This design was run with a modified .lib file in place of the original IHP SG13G2 PDK's. Gate delays, capacitances and power were changed (see the excerpt below), so these are not the results of the original IHP SG13G2. The PDK's .lef, .gds and wire RC files are unchanged.

## src/rtl/bcd_scan_driver.sv

```systemverilog
// bcd_scan_driver: time-multiplexes a DIGITS-wide BCD value onto one 7-segment decoder.
// Loads commit only at frame boundaries. Define BCD_SCAN_LZB_EN for leading-zero blanking.

module bcd_scan_driver #(
    parameter int DIGITS       = 4,
    parameter int PRESCALE     = 100000,
    parameter int BLANK_CYCLES = 16
) (
    input  logic                clk,
    input  logic                rst_n,
    input  logic                in_valid,
    output logic                in_ready,
    input  logic [4*DIGITS-1:0] bcd_in,
    output logic [3:0]          y,
    output logic [DIGITS-1:0]   an
);

    localparam int CNT_W = $clog2(PRESCALE);
    localparam int IDX_W = ($clog2(DIGITS) < 1) ? 1 : $clog2(DIGITS);
    localparam logic [CNT_W-1:0] CNT_LAST  = CNT_W'(PRESCALE - 1);
    localparam logic [CNT_W-1:0] CNT_BLANK = CNT_W'(BLANK_CYCLES);
    localparam logic [IDX_W-1:0] IDX_LAST  = IDX_W'(DIGITS - 1);

    logic [CNT_W-1:0]    r_cnt;
    logic [IDX_W-1:0]    r_idx;
    logic                r_pending;
    logic [4*DIGITS-1:0] r_shadow;
    logic [4*DIGITS-1:0] r_active;
    logic [DIGITS-1:0]   r_an;
    logic [3:0]          r_y;

    logic                w_tick;
    logic                w_frame_end;
    logic                w_accept;
    logic                w_blank;
    logic [3:0]          w_raw;
    logic [3:0]          w_digit;

    assign w_tick      = (r_cnt == CNT_LAST);
    assign w_frame_end = w_tick && (r_idx == IDX_LAST);
    assign w_accept    = in_valid && !r_pending;
    assign w_blank     = (r_cnt < CNT_BLANK);
    assign w_raw       = r_active[4*r_idx +: 4];

    assign in_ready = ~r_pending;
    assign an       = r_an;
    assign y        = r_y;

`ifdef BCD_SCAN_LZB_EN
    // Bit i is set when digit i and every higher digit are zero.
    logic [DIGITS-1:0] w_zero_above;

    // NOTE: always_comb assigns every output a default before any branch, so no latch is inferred.
    always_comb begin
        w_zero_above             = '0;
        w_zero_above[DIGITS-1]   = (r_active[4*(DIGITS-1) +: 4] == 4'h0);
        for (int i = DIGITS - 2; i >= 0; i--) begin
            w_zero_above[i] = w_zero_above[i+1] && (r_active[4*i +: 4] == 4'h0);
        end
    end

    // Digit 0 always shows, so a zero value still displays a single "0".
    assign w_digit = ((r_idx != '0) && w_zero_above[r_idx]) ? 4'hF : w_raw;
`else
    assign w_digit = w_raw;
`endif

    // NOTE: sequential state uses non-blocking assignments so every register samples pre-edge values.
    always_ff @(posedge clk or negedge rst_n) begin
        if (!rst_n) begin
            r_cnt <= '0;
            r_idx <= '0;
        end else if (w_tick) begin
            r_cnt <= '0;
            r_idx <= (r_idx == IDX_LAST) ? '0 : r_idx + 1'b1;
        end else begin
            r_cnt <= r_cnt + 1'b1;
        end
    end

    // Accept and commit are exclusive: accepting needs pending clear, committing needs it set.
    always_ff @(posedge clk or negedge rst_n) begin
        if (!rst_n) begin
            r_pending <= 1'b0;
            r_shadow  <= '0;
            r_active  <= {DIGITS{4'hF}};
        end else if (w_frame_end && r_pending) begin
            r_active  <= r_shadow;
            r_pending <= 1'b0;
        end else if (w_accept) begin
            r_shadow  <= bcd_in;
            r_pending <= 1'b1;
        end
    end

    always_ff @(posedge clk or negedge rst_n) begin
        if (!rst_n) begin
            r_an <= '1;
            r_y  <= 4'hF;
        end else if (w_blank) begin
            r_an <= '1;
            r_y  <= 4'hF;
        end else begin
            r_an <= ~(DIGITS'(1) << r_idx);
            r_y  <= w_digit;
        end
    end

endmodule

```

## config.mk

```make
export PLATFORM = ihp-sg13g2
export DESIGN_NAME = bcd_scan_driver
export DESIGN_NICKNAME = d
export VERILOG_FILES = /design/src/rtl/bcd_scan_driver.sv
export SDC_FILE = /design/constraint.sdc
export NUM_CORES = 1
export LEC_CHECK = 0
export ABC_AREA = 1
export BUFFER_PORTS_ARGS = -buffer_cell sg13g2_buf_2
export CAP_MARGIN = 20
export CORE_AREA = 25 25 127 130
export DETAILED_ROUTE_END_ITERATION = 6
export DIE_AREA = 0 0 152 155
export LIB_FILES = /design/modified/sg13g2_stdcell_typ_1p20V_25C.lib
export PLACE_DENSITY = 0.75
export SLEW_MARGIN = 40
export SYNTH_ARGS = -nofsm -noshare
export SYNTH_HDL_FRONTEND = slang
export SYNTH_SLANG_ARGS = --single-unit
```

## constraint.sdc

```tcl
create_clock -name clk -period 2.87 [get_ports clk]
set_input_delay 0.1435 -clock clk [delete_from_list [all_inputs] [get_ports clk]]
set_output_delay 0.1435 -clock clk [all_outputs]
set_load 0.01 [all_outputs]
```

## ihp-sg13g2_excerpts/config.mk

```make
# Some lines of ihp-sg13g2/config.mk
# A value set with ?= is a default, which the design's own settings replace.
export DONT_USE_CELLS += \
sg13g2_lgcp_1 \
sg13g2_sighold \
sg13g2_slgcp_1 \
sg13g2_dfrbp_2
export IO_PLACER_V ?= Metal2
export IO_PLACER_H ?= Metal3
export CORE_MARGIN ?= 17.5
export PLACE_DENSITY ?= 0.65
export MIN_ROUTING_LAYER    ?= Metal2
export MAX_ROUTING_LAYER    ?= Metal5
```

## ihp-sg13g2_excerpts/tech.lef

```lef
# Some lines of ihp-sg13g2/lef/sg13g2_tech.lef
LAYER Metal1
  TYPE ROUTING ;
  DIRECTION HORIZONTAL ;
  PITCH 0.42 ;
  WIDTH 0.16 ;
END Metal1
LAYER Metal2
  TYPE ROUTING ;
  DIRECTION VERTICAL ;
  PITCH 0.48 ;
  WIDTH 0.20 ;
END Metal2
LAYER Metal3
  TYPE ROUTING ;
  DIRECTION HORIZONTAL ;
  PITCH 0.42 ;
  WIDTH 0.20 ;
END Metal3
LAYER Metal4
  TYPE ROUTING ;
  DIRECTION VERTICAL ;
  PITCH 0.48 ;
  WIDTH 0.20 ;
END Metal4
LAYER Metal5
  TYPE ROUTING ;
  DIRECTION HORIZONTAL ;
  PITCH 0.42 ;
  WIDTH 0.20 ;
END Metal5
# Some lines of ihp-sg13g2/lef/sg13g2_stdcell.lef
SITE CoreSite
  CLASS CORE ;
  SIZE 0.48 BY 3.78 ;
END CoreSite
```

## ihp-sg13g2_excerpts/setRC.tcl

```tcl
# Some lines of ihp-sg13g2/setRC.tcl
# Resistance in kohm and capacitance in pF, per um of wire. Final timing uses extracted values instead.
set_layer_rc -layer Metal2 -resistance 2.53519E-03 -capacitance 1.69121E-04
set_layer_rc -layer Metal3 -resistance 1.54329E-03 -capacitance 1.82832E-04
set_layer_rc -layer Metal4 -resistance 6.31424E-04 -capacitance 1.66454E-04
set_layer_rc -layer Metal5 -resistance 6.84051E-04 -capacitance 8.57431E-05
set_wire_rc -signal -resistance 2.07259E-03 -capacitance 1.73072E-04
set_wire_rc -clock -resistance 2.48603E-03 -capacitance 1.44812E-04
```

## ihp-sg13g2_excerpts/modified/cells.lib

```liberty
/* modified .lib: these are not the original PDK's values */
/* An excerpt, not the whole library; the values are the modified ones that the flow read. It holds,
   for a selection of cell families, the type with the most instances after synthesis of the first
   run. Some cells of the worst setup path after synthesis of the first run are included. Delay
   tables are given for some arcs of that path, cut to the rows and columns near its slews and
   loads. Where several tables fit an arc's edges, the slowest sets its delay; tables that set no
   delay on this path are left out. Further tables are examples, with their first few index points
   only. Other cells, attributes and tables are omitted. */
/* /design/modified/sg13g2_stdcell_typ_1p20V_25C.lib (modified) */
library (sg13g2_stdcell_typ_1p20V_25C) {
  delay_model : table_lookup;
  capacitive_load_unit (1,pf);
  leakage_power_unit : "1pW";
  time_unit : "1ns";
  voltage_unit : "1V";
  nom_voltage : 1.2;
  power_lut_template (POWER_7x7ds1) {
    variable_1 : input_transition_time;
    variable_2 : total_output_net_capacitance;
  }
  lu_table_template (TIMING_DELAY_7x7ds1) {
    variable_1 : input_net_transition;
    variable_2 : total_output_net_capacitance;
  }
  power_lut_template (passive_POWER_7x1ds1) {
    variable_1 : input_transition_time;
  }
  cell (sg13g2_a21oi_1) {
    area : 9.072;
    cell_leakage_power : 41.2117;
    pin (Y) {
      direction : "output";
      function : "!((A1*A2)+B1)";
      timing () {
        related_pin : "A1";
        timing_sense : negative_unate;
        timing_type : combinational;
        cell_rise (TIMING_DELAY_7x7ds1) {
          index_1 ("0.0186, 0.0966, 0.174");
          index_2 ("0.001, 0.0234, 0.039");
          values ( \
            "0.0333062, 0.126879, 0.190803", \
            "0.0515799, 0.149925, 0.214149", \
            "0.061583, 0.169301, 0.234343" \
          );
        }
      }
    }
    pin (A1) {
      direction : "input";
      capacitance : 0.00337559;
      rise_capacitance : 0.00334423;
      fall_capacitance : 0.00340695;
    }
    pin (A2) {
      direction : "input";
      capacitance : 0.00341543;
      rise_capacitance : 0.00346732;
      fall_capacitance : 0.00336354;
    }
    pin (B1) {
      direction : "input";
      capacitance : 0.00322368;
      rise_capacitance : 0.00330266;
      fall_capacitance : 0.00314472;
    }
  }
  cell (sg13g2_and2_1) {
    area : 9.072;
    cell_leakage_power : 60.5484;
    pin (X) {
      direction : "output";
      function : "(A*B)";
      timing () {
        related_pin : "A";
        timing_sense : positive_unate;
        timing_type : combinational;
        cell_rise (TIMING_DELAY_7x7ds1) {
          index_1 ("0.0186, 0.0966, 0.174");
          index_2 ("0.001, 0.0234, 0.039");
          values ( \
            "0.053701, 0.109416, 0.144816", \
            "0.0797746, 0.136278, 0.171616", \
            "0.0968849, 0.154058, 0.189579" \
          );
        }
      }
    }
    pin (A) {
      direction : "input";
      capacitance : 0.00221203;
      rise_capacitance : 0.0022136;
      fall_capacitance : 0.00221044;
    }
    pin (B) {
      direction : "input";
      capacitance : 0.00220642;
      rise_capacitance : 0.00225286;
      fall_capacitance : 0.00215998;
    }
  }
  cell (sg13g2_buf_1) {
    area : 7.2576;
    cell_leakage_power : 70.6029;
    pin (X) {
      direction : "output";
      function : "A";
      timing () {
        related_pin : "A";
        timing_sense : positive_unate;
        timing_type : combinational;
        cell_rise (TIMING_DELAY_7x7ds1) {
          index_1 ("0.0186, 0.0966, 0.174");
          index_2 ("0.001, 0.0234, 0.039");
          values ( \
            "0.0372757, 0.0864863, 0.119168", \
            "0.0622307, 0.111921, 0.144656", \
            "0.077841, 0.128084, 0.160757" \
          );
        }
      }
    }
    pin (A) {
      direction : "input";
      capacitance : 0.00201442;
      rise_capacitance : 0.00204053;
      fall_capacitance : 0.0019883;
    }
  }
  cell (sg13g2_dfrbpq_1) {
    area : 48.9888;
    cell_leakage_power : 352.256;
    pin (Q) {
      direction : "output";
      function : "IQ";
      timing () {
        related_pin : "CLK";
        timing_sense : non_unate;
        timing_type : rising_edge;
        cell_rise (TIMING_DELAY_7x7ds1) {
          index_1 ("0.0186, 0.0966");
          index_2 ("0.001, 0.0234, 0.039");
          values ( \
            "0.129739, 0.183891, 0.219844", \
            "0.160923, 0.215553, 0.251601" \
          );
        }
      }
    }
    pin (CLK) {
      direction : "input";
      capacitance : 0.00224344;
      rise_capacitance : 0.00240517;
      fall_capacitance : 0.00205475;
      internal_power () {
        rise_power (passive_POWER_7x1ds1) {
          index_1 ("0.0186, 0.0966");
          values ( \
            "0.00817463, 0.00788877" \
          );
        }
      }
    }
    pin (D) {
      direction : "input";
      capacitance : 0.00114989;
      rise_capacitance : 0.00114172;
      fall_capacitance : 0.00115807;
    }
    pin (RESET_B) {
      direction : "input";
      capacitance : 0.00412019;
      rise_capacitance : 0.00412824;
      fall_capacitance : 0.00411349;
    }
    ff (IQ,IQN) {
      clear : "RESET_B'";
      clocked_on : "CLK";
      next_state : "D";
    }
  }
  cell (sg13g2_inv_1) {
    area : 5.4432;
    cell_leakage_power : 43.4722;
    pin (Y) {
      direction : "output";
      function : "!(A)";
      timing () {
        related_pin : "A";
        timing_sense : negative_unate;
        timing_type : combinational;
        cell_rise (TIMING_DELAY_7x7ds1) {
          index_1 ("0.0186, 0.0966");
          index_2 ("0.001, 0.0234, 0.039");
          values ( \
            "0.0164518, 0.0679175, 0.10251", \
            "0.0318667, 0.101903, 0.137874" \
          );
        }
      }
    }
    pin (A) {
      direction : "input";
      capacitance : 0.00240866;
      rise_capacitance : 0.00245213;
      fall_capacitance : 0.0023652;
    }
  }
  cell (sg13g2_mux2_1) {
    area : 18.144;
    cell_leakage_power : 160.12;
    pin (X) {
      direction : "output";
      function : "(!S*A0)+(S*A1)";
      timing () {
        related_pin : "A0";
        timing_sense : positive_unate;
        timing_type : combinational;
        cell_rise (TIMING_DELAY_7x7ds1) {
          index_1 ("0.0186, 0.0966, 0.174");
          index_2 ("0.001, 0.0234, 0.039");
          values ( \
            "0.0567666, 0.107509, 0.139404", \
            "0.0822841, 0.133266, 0.16523", \
            "0.0996486, 0.151272, 0.183339" \
          );
        }
      }
      internal_power () {
        related_pin : "S";
        rise_power (POWER_7x7ds1) {
          index_1 ("0.0186, 0.0966");
          index_2 ("0.001, 0.0234, 0.039");
          values ( \
            "0.00717065, 0.00747132, 0.00749305", \
            "0.00709849, 0.00738392, 0.00743005" \
          );
        }
      }
    }
    pin (A0) {
      direction : "input";
      capacitance : 0.00289177;
      rise_capacitance : 0.00293593;
      fall_capacitance : 0.0028476;
    }
    pin (A1) {
      direction : "input";
      capacitance : 0.00299999;
      rise_capacitance : 0.00304398;
      fall_capacitance : 0.00295601;
    }
    pin (S) {
      direction : "input";
      capacitance : 0.00525232;
      rise_capacitance : 0.00530045;
      fall_capacitance : 0.00520419;
    }
  }
  cell (sg13g2_nand2_1) {
    area : 7.2576;
    cell_leakage_power : 51.9972;
    pin (Y) {
      direction : "output";
      function : "!(A*B)";
    }
    pin (A) {
      direction : "input";
      capacitance : 0.00305909;
      rise_capacitance : 0.0031033;
      fall_capacitance : 0.00301487;
    }
    pin (B) {
      direction : "input";
      capacitance : 0.00315681;
      rise_capacitance : 0.00328179;
      fall_capacitance : 0.00303181;
    }
  }
  cell (sg13g2_nand2_2) {
    area : 10.8864;
    pin (Y) {
      direction : "output";
      function : "!(A*B)";
      timing () {
        related_pin : "A";
        timing_sense : negative_unate;
        timing_type : combinational;
        cell_fall (TIMING_DELAY_7x7ds1) {
          index_1 ("0.0186, 0.0966, 0.174");
          index_2 ("0.001, 0.0468, 0.078");
          values ( \
            "0.0249831, 0.115638, 0.175486", \
            "0.0437978, 0.152897, 0.213472", \
            "0.0544135, 0.185259, 0.24955" \
          );
        }
      }
    }
    pin (A) {
      direction : "input";
      capacitance : 0.00592712;
      rise_capacitance : 0.00602527;
      fall_capacitance : 0.00582897;
    }
    pin (B) {
      direction : "input";
      capacitance : 0.00605592;
      rise_capacitance : 0.00630945;
      fall_capacitance : 0.00580239;
    }
  }
  cell (sg13g2_nand4_1) {
    area : 10.8864;
    pin (Y) {
      direction : "output";
      function : "!(A*B*C*D)";
      timing () {
        related_pin : "A";
        timing_sense : negative_unate;
        timing_type : combinational;
        cell_fall (TIMING_DELAY_7x7ds1) {
          index_1 ("0.0186, 0.0966, 0.174");
          index_2 ("0.001, 0.0234, 0.039");
          values ( \
            "0.051428, 0.212589, 0.322844", \
            "0.0749554, 0.242551, 0.353218", \
            "0.0915327, 0.272471, 0.383835" \
          );
        }
      }
    }
    pin (A) {
      direction : "input";
      capacitance : 0.00304329;
      rise_capacitance : 0.00307662;
      fall_capacitance : 0.00300995;
    }
    pin (B) {
      direction : "input";
      capacitance : 0.00319096;
      rise_capacitance : 0.0032934;
      fall_capacitance : 0.00308851;
    }
    pin (C) {
      direction : "input";
      capacitance : 0.00321081;
      rise_capacitance : 0.00332673;
      fall_capacitance : 0.0030949;
    }
    pin (D) {
      direction : "input";
      capacitance : 0.0031793;
      rise_capacitance : 0.00330855;
      fall_capacitance : 0.00305007;
    }
  }
  cell (sg13g2_nor2_1) {
    area : 7.2576;
    cell_leakage_power : 45.6079;
    pin (Y) {
      direction : "output";
      function : "!(A+B)";
      internal_power () {
        related_pin : "B";
        rise_power (POWER_7x7ds1) {
          index_1 ("0.0186, 0.0966, 0.174");
          index_2 ("0.001, 0.0234, 0.039");
          values ( \
            "0.00130969, 0.00155465, 0.00155612", \
            "0.00126078, 0.00140614, 0.00142697", \
            "0.00135113, 0.00139317, 0.00140434" \
          );
        }
      }
    }
    pin (A) {
      direction : "input";
      capacitance : 0.00252376;
      rise_capacitance : 0.00250011;
      fall_capacitance : 0.00254742;
    }
    pin (B) {
      direction : "input";
      capacitance : 0.00242282;
      rise_capacitance : 0.002484;
      fall_capacitance : 0.00236163;
    }
  }
  cell (sg13g2_nor2b_2) {
    area : 12.7008;
    pin (Y) {
      direction : "output";
      function : "!(A+!B_N)";
      timing () {
        related_pin : "A";
        timing_sense : negative_unate;
        timing_type : combinational;
        cell_rise (TIMING_DELAY_7x7ds1) {
          index_1 ("0.0186, 0.0966, 0.174");
          index_2 ("0.001, 0.0468");
          values ( \
            "0.0325652, 0.176933", \
            "0.0543836, 0.214378", \
            "0.0654054, 0.249971" \
          );
        }
      }
    }
    pin (A) {
      direction : "input";
      capacitance : 0.00470747;
      rise_capacitance : 0.00483722;
      fall_capacitance : 0.00457772;
    }
    pin (B_N) {
      direction : "input";
      capacitance : 0.00222479;
      rise_capacitance : 0.00226177;
      fall_capacitance : 0.00218781;
    }
  }
  cell (sg13g2_nor3_2) {
    area : 16.3296;
    pin (Y) {
      direction : "output";
      function : "!(A+B+C)";
      timing () {
        related_pin : "C";
        timing_sense : negative_unate;
        timing_type : combinational;
        cell_rise (TIMING_DELAY_7x7ds1) {
          index_1 ("0.0186, 0.0966, 0.174");
          index_2 ("0.001, 0.0468");
          values ( \
            "0.0490758, 0.268738", \
            "0.073699, 0.299809", \
            "0.0888186, 0.332255" \
          );
        }
      }
    }
    pin (A) {
      direction : "input";
      capacitance : 0.00478054;
      rise_capacitance : 0.00472595;
      fall_capacitance : 0.00483514;
    }
    pin (B) {
      direction : "input";
      capacitance : 0.00477399;
      rise_capacitance : 0.00477262;
      fall_capacitance : 0.00477536;
    }
    pin (C) {
      direction : "input";
      capacitance : 0.00462464;
      rise_capacitance : 0.00476681;
      fall_capacitance : 0.00448245;
    }
  }
  cell (sg13g2_o21ai_1) {
    area : 9.072;
    cell_leakage_power : 97.5128;
    pin (Y) {
      direction : "output";
      function : "!((A1+A2)*B1)";
      timing () {
        related_pin : "A1";
        timing_sense : negative_unate;
        timing_type : combinational;
        cell_rise (TIMING_DELAY_7x7ds1) {
          index_1 ("0.0186, 0.0966, 0.174");
          index_2 ("0.001, 0.0234, 0.039");
          values ( \
            "0.0675099, 0.225863, 0.334294", \
            "0.0963018, 0.258592, 0.367309", \
            "0.115023, 0.286603, 0.395717" \
          );
        }
      }
    }
    pin (A1) {
      direction : "input";
      capacitance : 0.00343898;
      rise_capacitance : 0.00353346;
      fall_capacitance : 0.0033445;
    }
    pin (A2) {
      direction : "input";
      capacitance : 0.00340741;
      rise_capacitance : 0.00359809;
      fall_capacitance : 0.00321673;
    }
    pin (B1) {
      direction : "input";
      capacitance : 0.00327382;
      rise_capacitance : 0.00336561;
      fall_capacitance : 0.00318203;
    }
  }
  cell (sg13g2_xnor2_1) {
    area : 14.5152;
    cell_leakage_power : 124.651;
    pin (Y) {
      direction : "output";
      function : "!(A^B)";
      timing () {
        related_pin : "B";
        timing_sense : positive_unate;
        timing_type : combinational;
        when : "A";
        cell_fall (TIMING_DELAY_7x7ds1) {
          index_1 ("0.0186, 0.0966, 0.174");
          index_2 ("0.001, 0.0234, 0.039");
          values ( \
            "0.0575519, 0.130552, 0.18145", \
            "0.0831664, 0.158097, 0.20917", \
            "0.0997984, 0.175654, 0.22671" \
          );
        }
      }
    }
    pin (A) {
      direction : "input";
      capacitance : 0.00455365;
      rise_capacitance : 0.00458053;
      fall_capacitance : 0.00452677;
    }
    pin (B) {
      direction : "input";
      capacitance : 0.00412153;
      rise_capacitance : 0.00413878;
      fall_capacitance : 0.00410428;
    }
  }
}
```

(results with the modified .lib)
# == Word level (Yosys, flattened, before mapping) ==
# Index checks and enable logic that the tools add are counted.
# totals
out_inout_bits,9
wordCells,29
ff_bits,60
inputBits,19
# classes
bitwise_logic,3
order_cmp,1
shifts,2
reduce_logical,6
n_mux,6
addsub,2
eq_ne,2
# ops
operator,count
"17-bit by 1-bit adder with 17-bit output, second input constant",1
"17-bit == test, second input constant",1
"17-bit by 5-bit < comparator with 1-bit output, second input constant",1
17-bit two-way mux,1
16-bit by 5-bit indexed part select with 4-bit output,1
4-bit two-way mux,2
4-bit inverter,1
"1-bit by 2-bit left shift with 4-bit output, first input constant",1
1-bit logical AND,3
"2-bit by 1-bit adder with 2-bit output, second input constant",1
"2-bit == test, second input constant",1
1-bit two-way mux,2
2-bit two-way mux,1
1-bit inverter,2
2-bit AND reduction,1
2-bit nonzero test,1
1-bit logical NOT,1

# == Longest topological paths before layout ==
# Gate-level depths: netlist of the first run.
# logic_depth
word_depth,5
mapped_depth,9

# == Least setup slack after synthesis of the first run ==
# Ideal clock, no wire load.
# synth_timing
path_kind,register -> register
startpoint,register r_cnt[0]
endpoint,register r_cnt[16]
stages_incl_launch_ff,10
arrival_ns,1.071
required_ns,2.772
path_slack_ns,1.700
setup_time_ns,0.098
period_less_slack_ns,1.170
n_path_buf,0
cell_sequence,dfrbpq_1 > nand2_2 > nor2b_2 > nand4_1 > nor2b_2 > nand4_1 > nor3_2 > nand4_1 > xnor2_1 > nor2b_2
# synth_via
elab_chain_cells,2
word_cells_on_any_way,3
cone_classes,add/sub: 1; eq/ne: 1; mux: 1
# synth_rtl
item,line,rtl
start: declaration,24,logic [CNT_W-1:0] r_cnt;
start signal: assignment,77,r_cnt <= r_cnt + 1'b1;
17-bit by 1-bit adder with 17-bit output or 17-bit == test (tied branches),"77, 39",
17-bit two-way mux *,73,end else if (w_tick) begin
# Mark *: on every way between the ends. The rest lies on a longest branch, timed or not.
# A chain may end at the register's enable or synchronous reset.

# == Worst setup path after layout of the first run ==
# layout_timing
startpoint,register r_cnt[6]
endpoint,register r_active[9]
# layout_via
elab_chain_cells,3
# layout_rtl
item,line,rtl
17-bit == test,39,assign w_tick = (r_cnt == CNT_LAST);
1-bit logical AND,40,assign w_frame_end = w_tick && (r_idx == IDX_LAST);
1-bit logical AND,87,end else if (w_frame_end && r_pending) begin
end signal: assignment,86,r_active <= {DIGITS{4'hF}};
end signal: assignment,88,r_active <= r_shadow;
end: declaration,28,logic [4*DIGITS-1:0] r_active;
# No other way between the ends.

# == The excerpt's cells in the synthesized netlist of the first run ==
# synth_cell_usage
cell,count,area_um2
dfrbpq_1,60,2939.3
nor2_1,36,261.3
inv_1,28,152.4
a21oi_1,21,190.5
mux2_1,16,290.3
nand2_1,14,101.6
xnor2_1,9,130.6
nand4_1,5,54.4
o21ai_1,4,36.3
buf_1,4,29.0
nor2b_2,3,38.1
and2_1,2,18.1
nor3_2,1,16.3
nand2_2,1,10.9
other types (8),27,283.0
total,231,4552.3

# == Worst setup path after synthesis of the first run, arc by arc ==
# Ideal clock, no wire load.
# synth_path_start
path_kind,register -> register
launch_clock_arrival_ns,0.0000
# synth_path_arcs
cell,arc,edges,input_transition_ns,load_pF,arc_delay_ns
dfrbpq_1,CLK -> Q,rise -> rise,0.0000,0.0132,0.1517
nand2_2,A -> Y,rise -> fall,0.0531,0.0087,0.0499
nor2b_2,A -> Y,fall -> rise,0.0396,0.0104,0.0690
nand4_1,A -> Y,rise -> fall,0.0677,0.0117,0.1452
nor2b_2,A -> Y,fall -> rise,0.1497,0.0086,0.0912
nand4_1,A -> Y,rise -> fall,0.0788,0.0140,0.1659
nor3_2,C -> Y,fall -> rise,0.1710,0.0094,0.1329
nand4_1,A -> Y,rise -> fall,0.1229,0.0071,0.1276
xnor2_1,B -> Y,fall -> fall,0.1147,0.0046,0.0990
nor2b_2,A -> Y,fall -> rise,0.0395,0.0011,0.0389
# synth_capture
arrival_ns,1.0714
required_ns,2.7716
path_slack_ns,1.7002

(results with the modified .lib)
==> flow_summary.toml, run 1 <==
[status]
status = "complete, but fails checks"
violations = "max-fanout violations"

[finish]
diodes = 0
fillers = 585
drive_gt1_share_pct = 18.3
design_area_um2 = 5310
instances_no_fill = 290
nets = 307
area_delta_synth_final_pct = 16.5

[worst_setup_path]
required_ns = 3.00
worst_setup_path_end_kind = "flip-flop"
r2r_cells = 10
regToRegStartpoint = "r_cnt[6]"
path_cells = "nor2_1, inv_1, nor4_1, nand3_1, nor3_1, buf_1, buf_1, buf_1, nor2_1, a21oi_1"
path_max_fanout = 8
worstSetupPathType = "reg -> reg"
worstSetupStartpointType = "flip-flop"
cpMaxStageDelayCell = "nor3_1"
critPathMaxStageDelay_ns = 0.30
crit_top_cell = "buf_1"
crit_arrival_ns = 1.60
timing.rr.end = "r_active[9]"
ff2ff_setup_slack_ns = 1.40

[timing]
worst_pin_slew_ns = 0.334
drv_fanout = 1
rsz0062_at_grt = "no"
hold_viol_final = 0
finalSetupViolCount = 0
report.final.slew_viol_count = 0
clock_skew_ns = 0.00405
fin_crit_sh_pct = 51.2
final.min_clock_period_ns = 1.47
setup_tns_ns = 0
maxSlewHeadroom_pct = 86.7
hold_ws_ns = 0.0592
fmax_mhz = 680

[clock_tree]
cts.hold.buffers_added = 0
cts_setup_buffers = 0
cts_buffers = 17
cts_tree = "done"
clkSlewWorstSetupHoldPaths_ns = 0.02
cts-root-buf = "buf_4"
cts_resized = 0
htreeDepth = 4
cts.sinks = 60
insertion_delay_ns = 0.23
clock_path_buffers = 2

[routing]
vias_per_cell = 5.75
route.detailed.drc = 0
wl_metal2_um = 3400
drt_iter0_drc = 81
totalWireLength_um = 6520
vias = 1668
routedWlPerCell_um = 22.5
wl_metal4_um = 74
wl_metal3_um = 3040
first_pass_iters = 6
ant_nets = 0

[grt]
track_usage_pct = 4.18
grt_max_degree = 17
grt_pass1_vias = 1819
grt_antenna_before_repair = 0
grt-ovfl-total = 0
grt_pass1_wl_um = 10800

[power]
internal_power_uw = 1190
power_switching_uw = 221
finalPower_uw = 1410
p_leak_uw = 0.236
power_frac_comb_pct = 1.2
power_density_nw_per_um2 = 265
irDropWorstVdd_mv = 1.23
power_frac_clock_pct = 39.6
power_frac_seq_pct = 59.1
swShare_pct = 15.7

[floorplan]
die_w_um = 152
die-area_um2 = 23600
core-area_um2 = 10300
taps = 0
num_rows = 27
initial_core_util_pct = 44.0
die_y_um = 155
ios = 28

[worst_hold_path]
min-delay-start = "bcd_in[5]"
hold_class = "in -> reg"
hold_end = "r_shadow[5]"
hold_depth = 2

[place]
dp_cells = 269
post_dp_cell_area_um2 = 4880
dpl.hpwl_um = 4960
globalplace.congestion = 0.475
io_buffers = 27

[logic_synthesis]
syn_area_um2 = 4550
synth_area_leaders = "dfrbpq_1, mux2_1, nor2_1, a21oi_1, inv_1"
yosys_warnings = 1
yosys.area.top_type_share_pct = 64.6
synth_cells = 231
ys_ff_latch = 60
synth_top_area_cell = "dfrbpq_1"
synth-seq-area-share_pct = 64.6
yosysUniqueCellTypes = 22
avgSynthCellArea_um2 = 19.7
synthesis.nets = 250

[flow_run]
cap_viol_max_count = 0
[per-stage QoR]
stage / setup WS [ns] / util [%]
floorplan: 1.70 / -
global placement: 1.48 / 47.2
detailed placement: 1.42 / 47.2
CTS: 1.41 / 51.3
global route: 1.20 / 51.3
finish: 1.40 / 51.3
[worst max-delay path by stage]
stage	start	end	slack [ns]	depth (start not counted)
2_1_floorplan	r_cnt[0]	r_cnt[16]	1.70	9
3_3_place_gp	r_cnt[0]	r_active[5]	1.48	11
3_5_place_dp	r_cnt[0]	r_active[9]	1.42	11
4_1_cts	r_cnt[0]	r_active[5]	1.41	11
5_1_grt	r_cnt[6]	r_active[6]	1.20	10
6_report	r_cnt[6]	r_active[9]	1.40	10
[power by group through the flow]
| stage | clock network [uW] | registers, uW | logic (uW) |
|---|---|---|---|
| finish | 558 | 832 | 17.5 |
| global placement | 0 | 838 | 17.2 |
| floorplan | 0 | 838 | 0.139 |
| detailed placement | 0 | 838 | 17.9 |
| global route | 607 | 832 | 19.9 |
| CTS | 569 | 832 | 18.0 |
[worst max-delay path: cells and delay by family, from the launching register on]
kind	cells	cell delay, ns
flip-flops	1	0.15
buffers and inverters	4	0.46
AND/OR/NAND/NOR	5	0.71
AO/OA/AOI/OAI	1	0.04
[synthesized netlist by cell type]
cell type and number:
nand4_1 5, nand2b_1 6, nand2_2 1, a21oi_1 21, dfrbpq_1 60, nand2_1 14, nor2b_1 1, and3_1 1
nor2b_2 3, and2_1 2, inv_1 28, nor4_1 8, mux2_1 16, xor2_1 3, o21ai_1 4, nor3_2 1
buf_1 4, nor3_1 4, nor2_1 36, nand3_1 3, xnor2_1 9, a21o_1 1
[placed cells by master (no fill, tap or decap), drive strengths merged]
master,instances
buf,63
dfrbpq,60
nor2,36
inv,28
a21oi,21
mux2,16
nand2,15
xnor2,9
nor4,8
nand2b,6
nand4,5
nor3,5
o21ai,4
nor2b,4
nand3,3
xor2,3
and2,2
and3,1
a21o,1
[flip-flops by register name (all words and copies together), names as in the netlist]
| signal | count |
|---|---|
| an | 4 |
| r_idx | 2 |
| r_pending | 1 |
| r_active | 16 |
| r_cnt | 17 |
| r_shadow | 16 |
| y | 4 |
[kinds of logic (layout without fill, tap and decap cells)]
group | Yosys count | count (layout) | share of synthesized area (%)
flops | 60 | 60 | 64.6
mux | 16 | 16 | 6.38
buf+inv | 32 | 91 | 3.99
simple gates | 85 | 85 | 16.0
compound gates | 26 | 26 | 5.26
xor+xnor | 12 | 12 | 3.83
[cell type report]
| class | instances | area (um^2) | area share [%] |
|---|---|---|---|
| clock buffers | 21 | 428 | 8.07 |
| repair buffers | 42 | 354 | 6.67 |
| multi-input cells | 139 | 1430 | 27.0 |
| flip-flops and latches | 60 | 2940 | 55.4 |
| inverters | 28 | 152 | 2.87 |
[routing by layer]
metal   GRT usage [%]  share of wire (%)  up-vias
Metal5              0                  0        -
Metal4              0                1.1        0
Metal3           6.96                 47       20
Metal2           10.1                 52      726
Metal1              -                  -      922
No activity file was read; power rests on OpenSTA's default activity.
==> run 2, diff against run 1 <==
clock period = 1.5 ns   (was 2.87 ns; I/O delays follow)
(results with the modified .lib)
==> run 2 against run 1 <==
Effect of this change: the run still ends with max-fanout violations unresolved; non-clock buffer count up 20; wire length up 6.0%; hold slack better by 0.15 ns; sequential power up 91%; die area unchanged; setup slack worse by 1.2 ns; register-to-register slack worse by 1.2 ns; design area up 5.8%; critical endpoint is now r_cnt[16].
==> flow_summary.toml, run 2 (synthesized netlist as in run 1, its figures left out) <==
[status]
status = "complete, but fails checks"
violations = "max-fanout violations"

[worst_setup_path]
timing.rr.end = "r_cnt[16]"
worst_setup_path_end_kind = "flip-flop"
crit_cells = 9
worstSetupStartpointType = "flip-flop"
crit_arrival_ns = 1.38
critical_path.endpoint = "r_cnt[16]"
regToRegStartpoint = "r_cnt[0]"
path_buf_inv = 0
ff2ff_setup_slack_ns = 0.24
r2r_cells = 9
required_ns = 1.63
critPathLaunch = "r_cnt[0]"
path_max_fanout = 3
critPathMaxStageDelay_ns = 0.17
crit_family = "simple AND/OR/NAND/NOR gates"
cpMaxStageDelayCell = "dfrbpq_1"
worstSetupPathType = "reg -> reg"
path_cells = "nand2_2, nor2b_2, nand4_1, nor2b_2, nand4_1, nor3_2, nand4_1, xnor2_1, nor2b_2"

[timing]
hold_viol_final = 0
clock_skew_ns = 0.00249
setup_tns_ns = 0
fmax_mhz = 795
fin_crit_sh_pct = 83.8
worst_pin_slew_ns = 0.220
maxSlewHeadroom_pct = 91.2
report.final.slew_viol_count = 0
setup_slack_ns = 0.242
final.min_clock_period_ns = 1.26
rsz0062_at_grt = "no"
drv_fanout = 1
finalSetupViolCount = 0

[clock_tree]
clkSlewWorstSetupHoldPaths_ns = 0.02
cts-root-buf = "buf_4"
cts_tree = "done"
cts.hold.buffers_added = 17
insertion_delay_ns = 0.23
clock_path_buffers = 2
cts_setup_buffers = 0
htreeDepth = 4
cts_resized = 0
cts.sinks = 60
cts_buffers = 17

[place]
globalplace.congestion = 0.474
dp_slack_ns = 0.281
io_buffers = 27
dpl.hpwl_um = 5030
dp_cells = 271

[power]
irDropWorstVdd_mv = 3.50
power_density_nw_per_um2 = 481
p_leak_uw = 0.228
finalPower_uw = 2700

[floorplan]
ios = 28
die_w_um = 152
initial_core_util_pct = 44.0
die_y_um = 155
taps = 0
core-area_um2 = 10300
num_rows = 27
die-area_um2 = 23600

[routing]
routedWlPerCell_um = 22.3
first_pass_iters = 4
drt_iter0_drc = 108
vias_per_cell = 5.72
route.detailed.drc = 0
ant_nets = 0
totalWireLength_um = 6910
vias = 1773

[grt]
grt_pass1_wl_um = 11100
grt_pass1_vias = 1873
track_usage_pct = 4.28
grt_max_degree = 17
grt_antenna_before_repair = 0
grt-ovfl-total = 0

[finish]
diodes = 0
instances_no_fill = 310
nets = 327
layout_commonest_cell = "dfrbpq_1"
largest_register_ffs = 17
drive_gt1_share_pct = 17.4
area_delta_synth_final_pct = 23.4
largest_registers = "r_cnt (17), r_active (16), r_shadow (16)"
final_cell_mix = "dfrbpq_1, nor2_1, buf_2"
fillers = 560
top_register = "r_cnt"

[worst_hold_path]
hold_class = "reg -> reg"

[flow_run]
cap_viol_max_count = 0
## run 2: cell count changes in the layout (fill, tap and decap cells not counted)
cell,before,now
buf_1,15,16
buf_2,31,32
dlygate4sd3_1,0,18
## run 2: report_power, final
group          total [uW]  switching [uW]  internal (uW)
sequential           1590               0           1590
clock                1050             382            667
combinational        57.6            25.7           31.8
total                2700             408           2290
## run 2: through the flow
stage	utilization, %	hold WS (ns)	area (um^2)
global route	54.3	0.225	5620
finish	54.3	0.209	5620
global placement	47.3	0.205	4890
detailed placement	47.3	0.202	4890
CTS	54.2	0.00256	5600
floorplan	-	0.155	4550
## run 2: how the worst min path moves through the flow
stage	from	to	depth (start not counted)
floorplan	rst_n	an[0]	0
global placement	r_shadow[14]	r_active[14]	1
detailed placement	r_shadow[10]	r_active[10]	1
CTS	rst_n	y[1]	1
global route	r_shadow[11]	r_active[11]	1
finish	r_shadow[10]	r_active[10]	1
## run 2: final cells by class
type,instances,area (um^2),share of cell area (%)
timing repair buffer,62,664,11.8
sequential,60,2940,52.3
inverter,28,152,2.71
clock buffer,21,428,7.63
multi-input combinational,139,1430,25.5
## run 2: routing by layer
metal | up-vias | global-route usage (%) | routed length [um]
Metal5 | - | 0 | 15
Metal4 | 3 | 0 | 112
Metal3 | 31 | 6.63 | 3060
Metal2 | 777 | 11.0 | 3730
Metal1 | 962 | - | -
## run 2: worst reg2reg max path, stage delays in order, from the launching register on
cell,delay [ns]
dfrbpq_1,0.17
nand2_2,0.05
nor2b_2,0.08
nand4_1,0.17
nor2b_2,0.12
nand4_1,0.13
nor3_2,0.14
nand4_1,0.15
xnor2_1,0.11
nor2b_2,0.04
==> run 3, diff against run 2 <==
PLACE_DENSITY = 0.78   (was 0.75)
clock period = 1.15 ns   (was 1.5 ns; I/O delays follow)
(results with the modified .lib)
==> run 3 against run 2 <==
Effect of this change: the run still ends with max-fanout violations unresolved; via count rose by 2.4%; hold slack improved by 0.0031 ns; register-to-register slack got worse by 0.23 ns; core utilization rose by 1.6 points; die area did not move; global-route usage did not move; total power rose by 30%; non-clock buffer count rose by 16; setup slack got worse by 0.23 ns; design area rose by 2.9%; clock power rose by 30%; highest routed layer is now Metal4.
==> flow_summary.toml, run 3 (synthesized netlist as in run 1, its figures left out) <==
[flow_run]
cap_viol_max_count = 0

[worst_setup_path]
path_buf_inv = 0
worstSetupPathType = "reg -> reg"
cpMaxStageDelayCell = "dfrbpq_2"
crit_arrival_ns = 1.27
regToRegStartpoint = "r_cnt[0]"
crit_family = "simple AND/OR/NAND/NOR gates"
r2r_cells = 9
required_ns = 1.28
path_max_fanout = 3
critPathMaxStageDelay_ns = 0.15
path_cells = "nand2_2, nor2b_2, nand4_1, nor2b_2, nand4_1, nor3_2, nand4_1, xnor2_1, nor2b_2"
worst_setup_path_end_kind = "flip-flop"
worstSetupStartpointType = "flip-flop"
timing.rr.end = "r_cnt[16]"
ff2ff_setup_slack_ns = 0.009

[timing]
hold_viol_final = 0
fmax_mhz = 877
maxSlewHeadroom_pct = 91.4
rsz0062_at_grt = "yes"
setup_tns_ns = 0
drv_fanout = 1
clock_skew_ns = 0.00459
hold_ws_ns = 0.212
worst_pin_slew_ns = 0.215
fin_crit_sh_pct = 99.2
report.final.slew_viol_count = 0
final.min_clock_period_ns = 1.14
setup_slack_ns = 0.00940
finalSetupViolCount = 0

[place]
globalplace.congestion = 0.469
post_dp_cell_area_um2 = 4960
io_buffers = 27
dp_slack_ns = 0.0372
dpl.hpwl_um = 4970

[floorplan]
die_y_um = 155
taps = 0
ios = 28
die_w_um = 152
num_rows = 27
die-area_um2 = 23600
initial_core_util_pct = 44.0
core-area_um2 = 10300

[routing]
totalWireLength_um = 7000
vias = 1816
drt_iter0_drc = 118
vias_per_cell = 5.57
routedWlPerCell_um = 21.5
ant_nets = 0
first_pass_iters = 4
route.detailed.drc = 0

[power]
irDropWorstVdd_mv = 7.52
p_leak_uw = 0.226
power_density_nw_per_um2 = 608

[grt]
grt-ovfl-total = 0
grt_pass1_vias = 1865
grt_max_degree = 17
track_usage_pct = 4.28
grt_antenna_before_repair = 0
grt_pass1_wl_um = 11200

[finish]
largest_register_ffs = 17
diodes = 0
area_delta_synth_final_pct = 26.9
largest_registers = "r_cnt (17), r_active (16), r_shadow (16)"
drive_gt1_share_pct = 19.0
layout_commonest_cell = "dfrbpq_1"
top_register = "r_cnt"
fillers = 532
design_area_um2 = 5780
nets = 343
final_cell_mix = "dfrbpq_1, nor2_1, buf_2"

[worst_hold_path]
hold_depth = 1
hold_end = "r_active[12]"
min-delay-start = "r_shadow[12]"
hold_class = "reg -> reg"

[clock_tree]
cts_buffers = 17
cts.sinks = 60
clock_path_buffers = 2
cts-root-buf = "buf_4"
clkSlewWorstSetupHoldPaths_ns = 0.02
insertion_delay_ns = 0.23
htreeDepth = 4
cts_tree = "done"

[status]
status = "complete, but fails checks"
violations = "max-fanout violations"
-- run 3: cell types whose count changed in the layout (fill, tap and decap cells not counted), moves of 2 or more --
cell,previous run,this run
dfrbpq_1,60,58
buf_2,32,34
dfrbpq_2,0,2
buf_1,16,29
-- run 3: layer usage --
layer,part of all wire [%],routed length (um),vias to the layer above,GRT usage (%)
Metal1,-,-,1005,-
Metal5,0,0,-,0
Metal4,3.7,261,0,0
Metal2,54,3790,763,10.8
Metal3,42,2950,48,6.79
-- run 3: repair_timing --
action	in CTS	in global routing
resized for setup	0	6
setup buffers	0	10
hold buffers	17	1
endpoints found under the hold margin	17	1
endpoints found under the setup margin	0	15
-- run 3: worst max path at each step --
stage              from  depth (start not counted)  slack (ns)   endpoint
2_1_floorplan  r_cnt[0]                          9       -0.02  r_cnt[16]
3_3_place_gp   r_cnt[0]                          9        0.07  r_cnt[16]
3_5_place_dp   r_cnt[0]                          9        0.04  r_cnt[16]
4_1_cts        r_cnt[0]                          9        0.03  r_cnt[16]
5_1_grt        r_cnt[0]                          9       -0.08  r_cnt[16]
6_report       r_cnt[0]                          9       0.009  r_cnt[16]
-- run 3: layout make-up --
type,instances,area (um^2),share of cell area (%)
timing repair buffer,78,800,13.9
clock buffer,21,428,7.41
sequential,60,2940,50.9
multi-input combinational,139,1450,25.2
inverter,28,152,2.64
-- run 3: stage by stage --
| step | utilization [%] | std cells | total power [uW] |
|---|---|---|---|
| 5_1_grt | 55.9 | 326 | 3650 |
| 3_3_place_gp | 47.9 | 277 | 2130 |
| 3_5_place_dp | 47.9 | 277 | 2130 |
| 6_report | 55.9 | 326 | 3510 |
| 4_1_cts | 54.8 | 315 | 3540 |
| 2_1_floorplan | - | 231 | 2090 |
-- run 3: report_power, final --
part | internal [uW] | switching, uW
Combinational | 41.6 | 31.7
Sequential | 2080 | 0
Clock | 870 | 492
Total | 2990 | 523
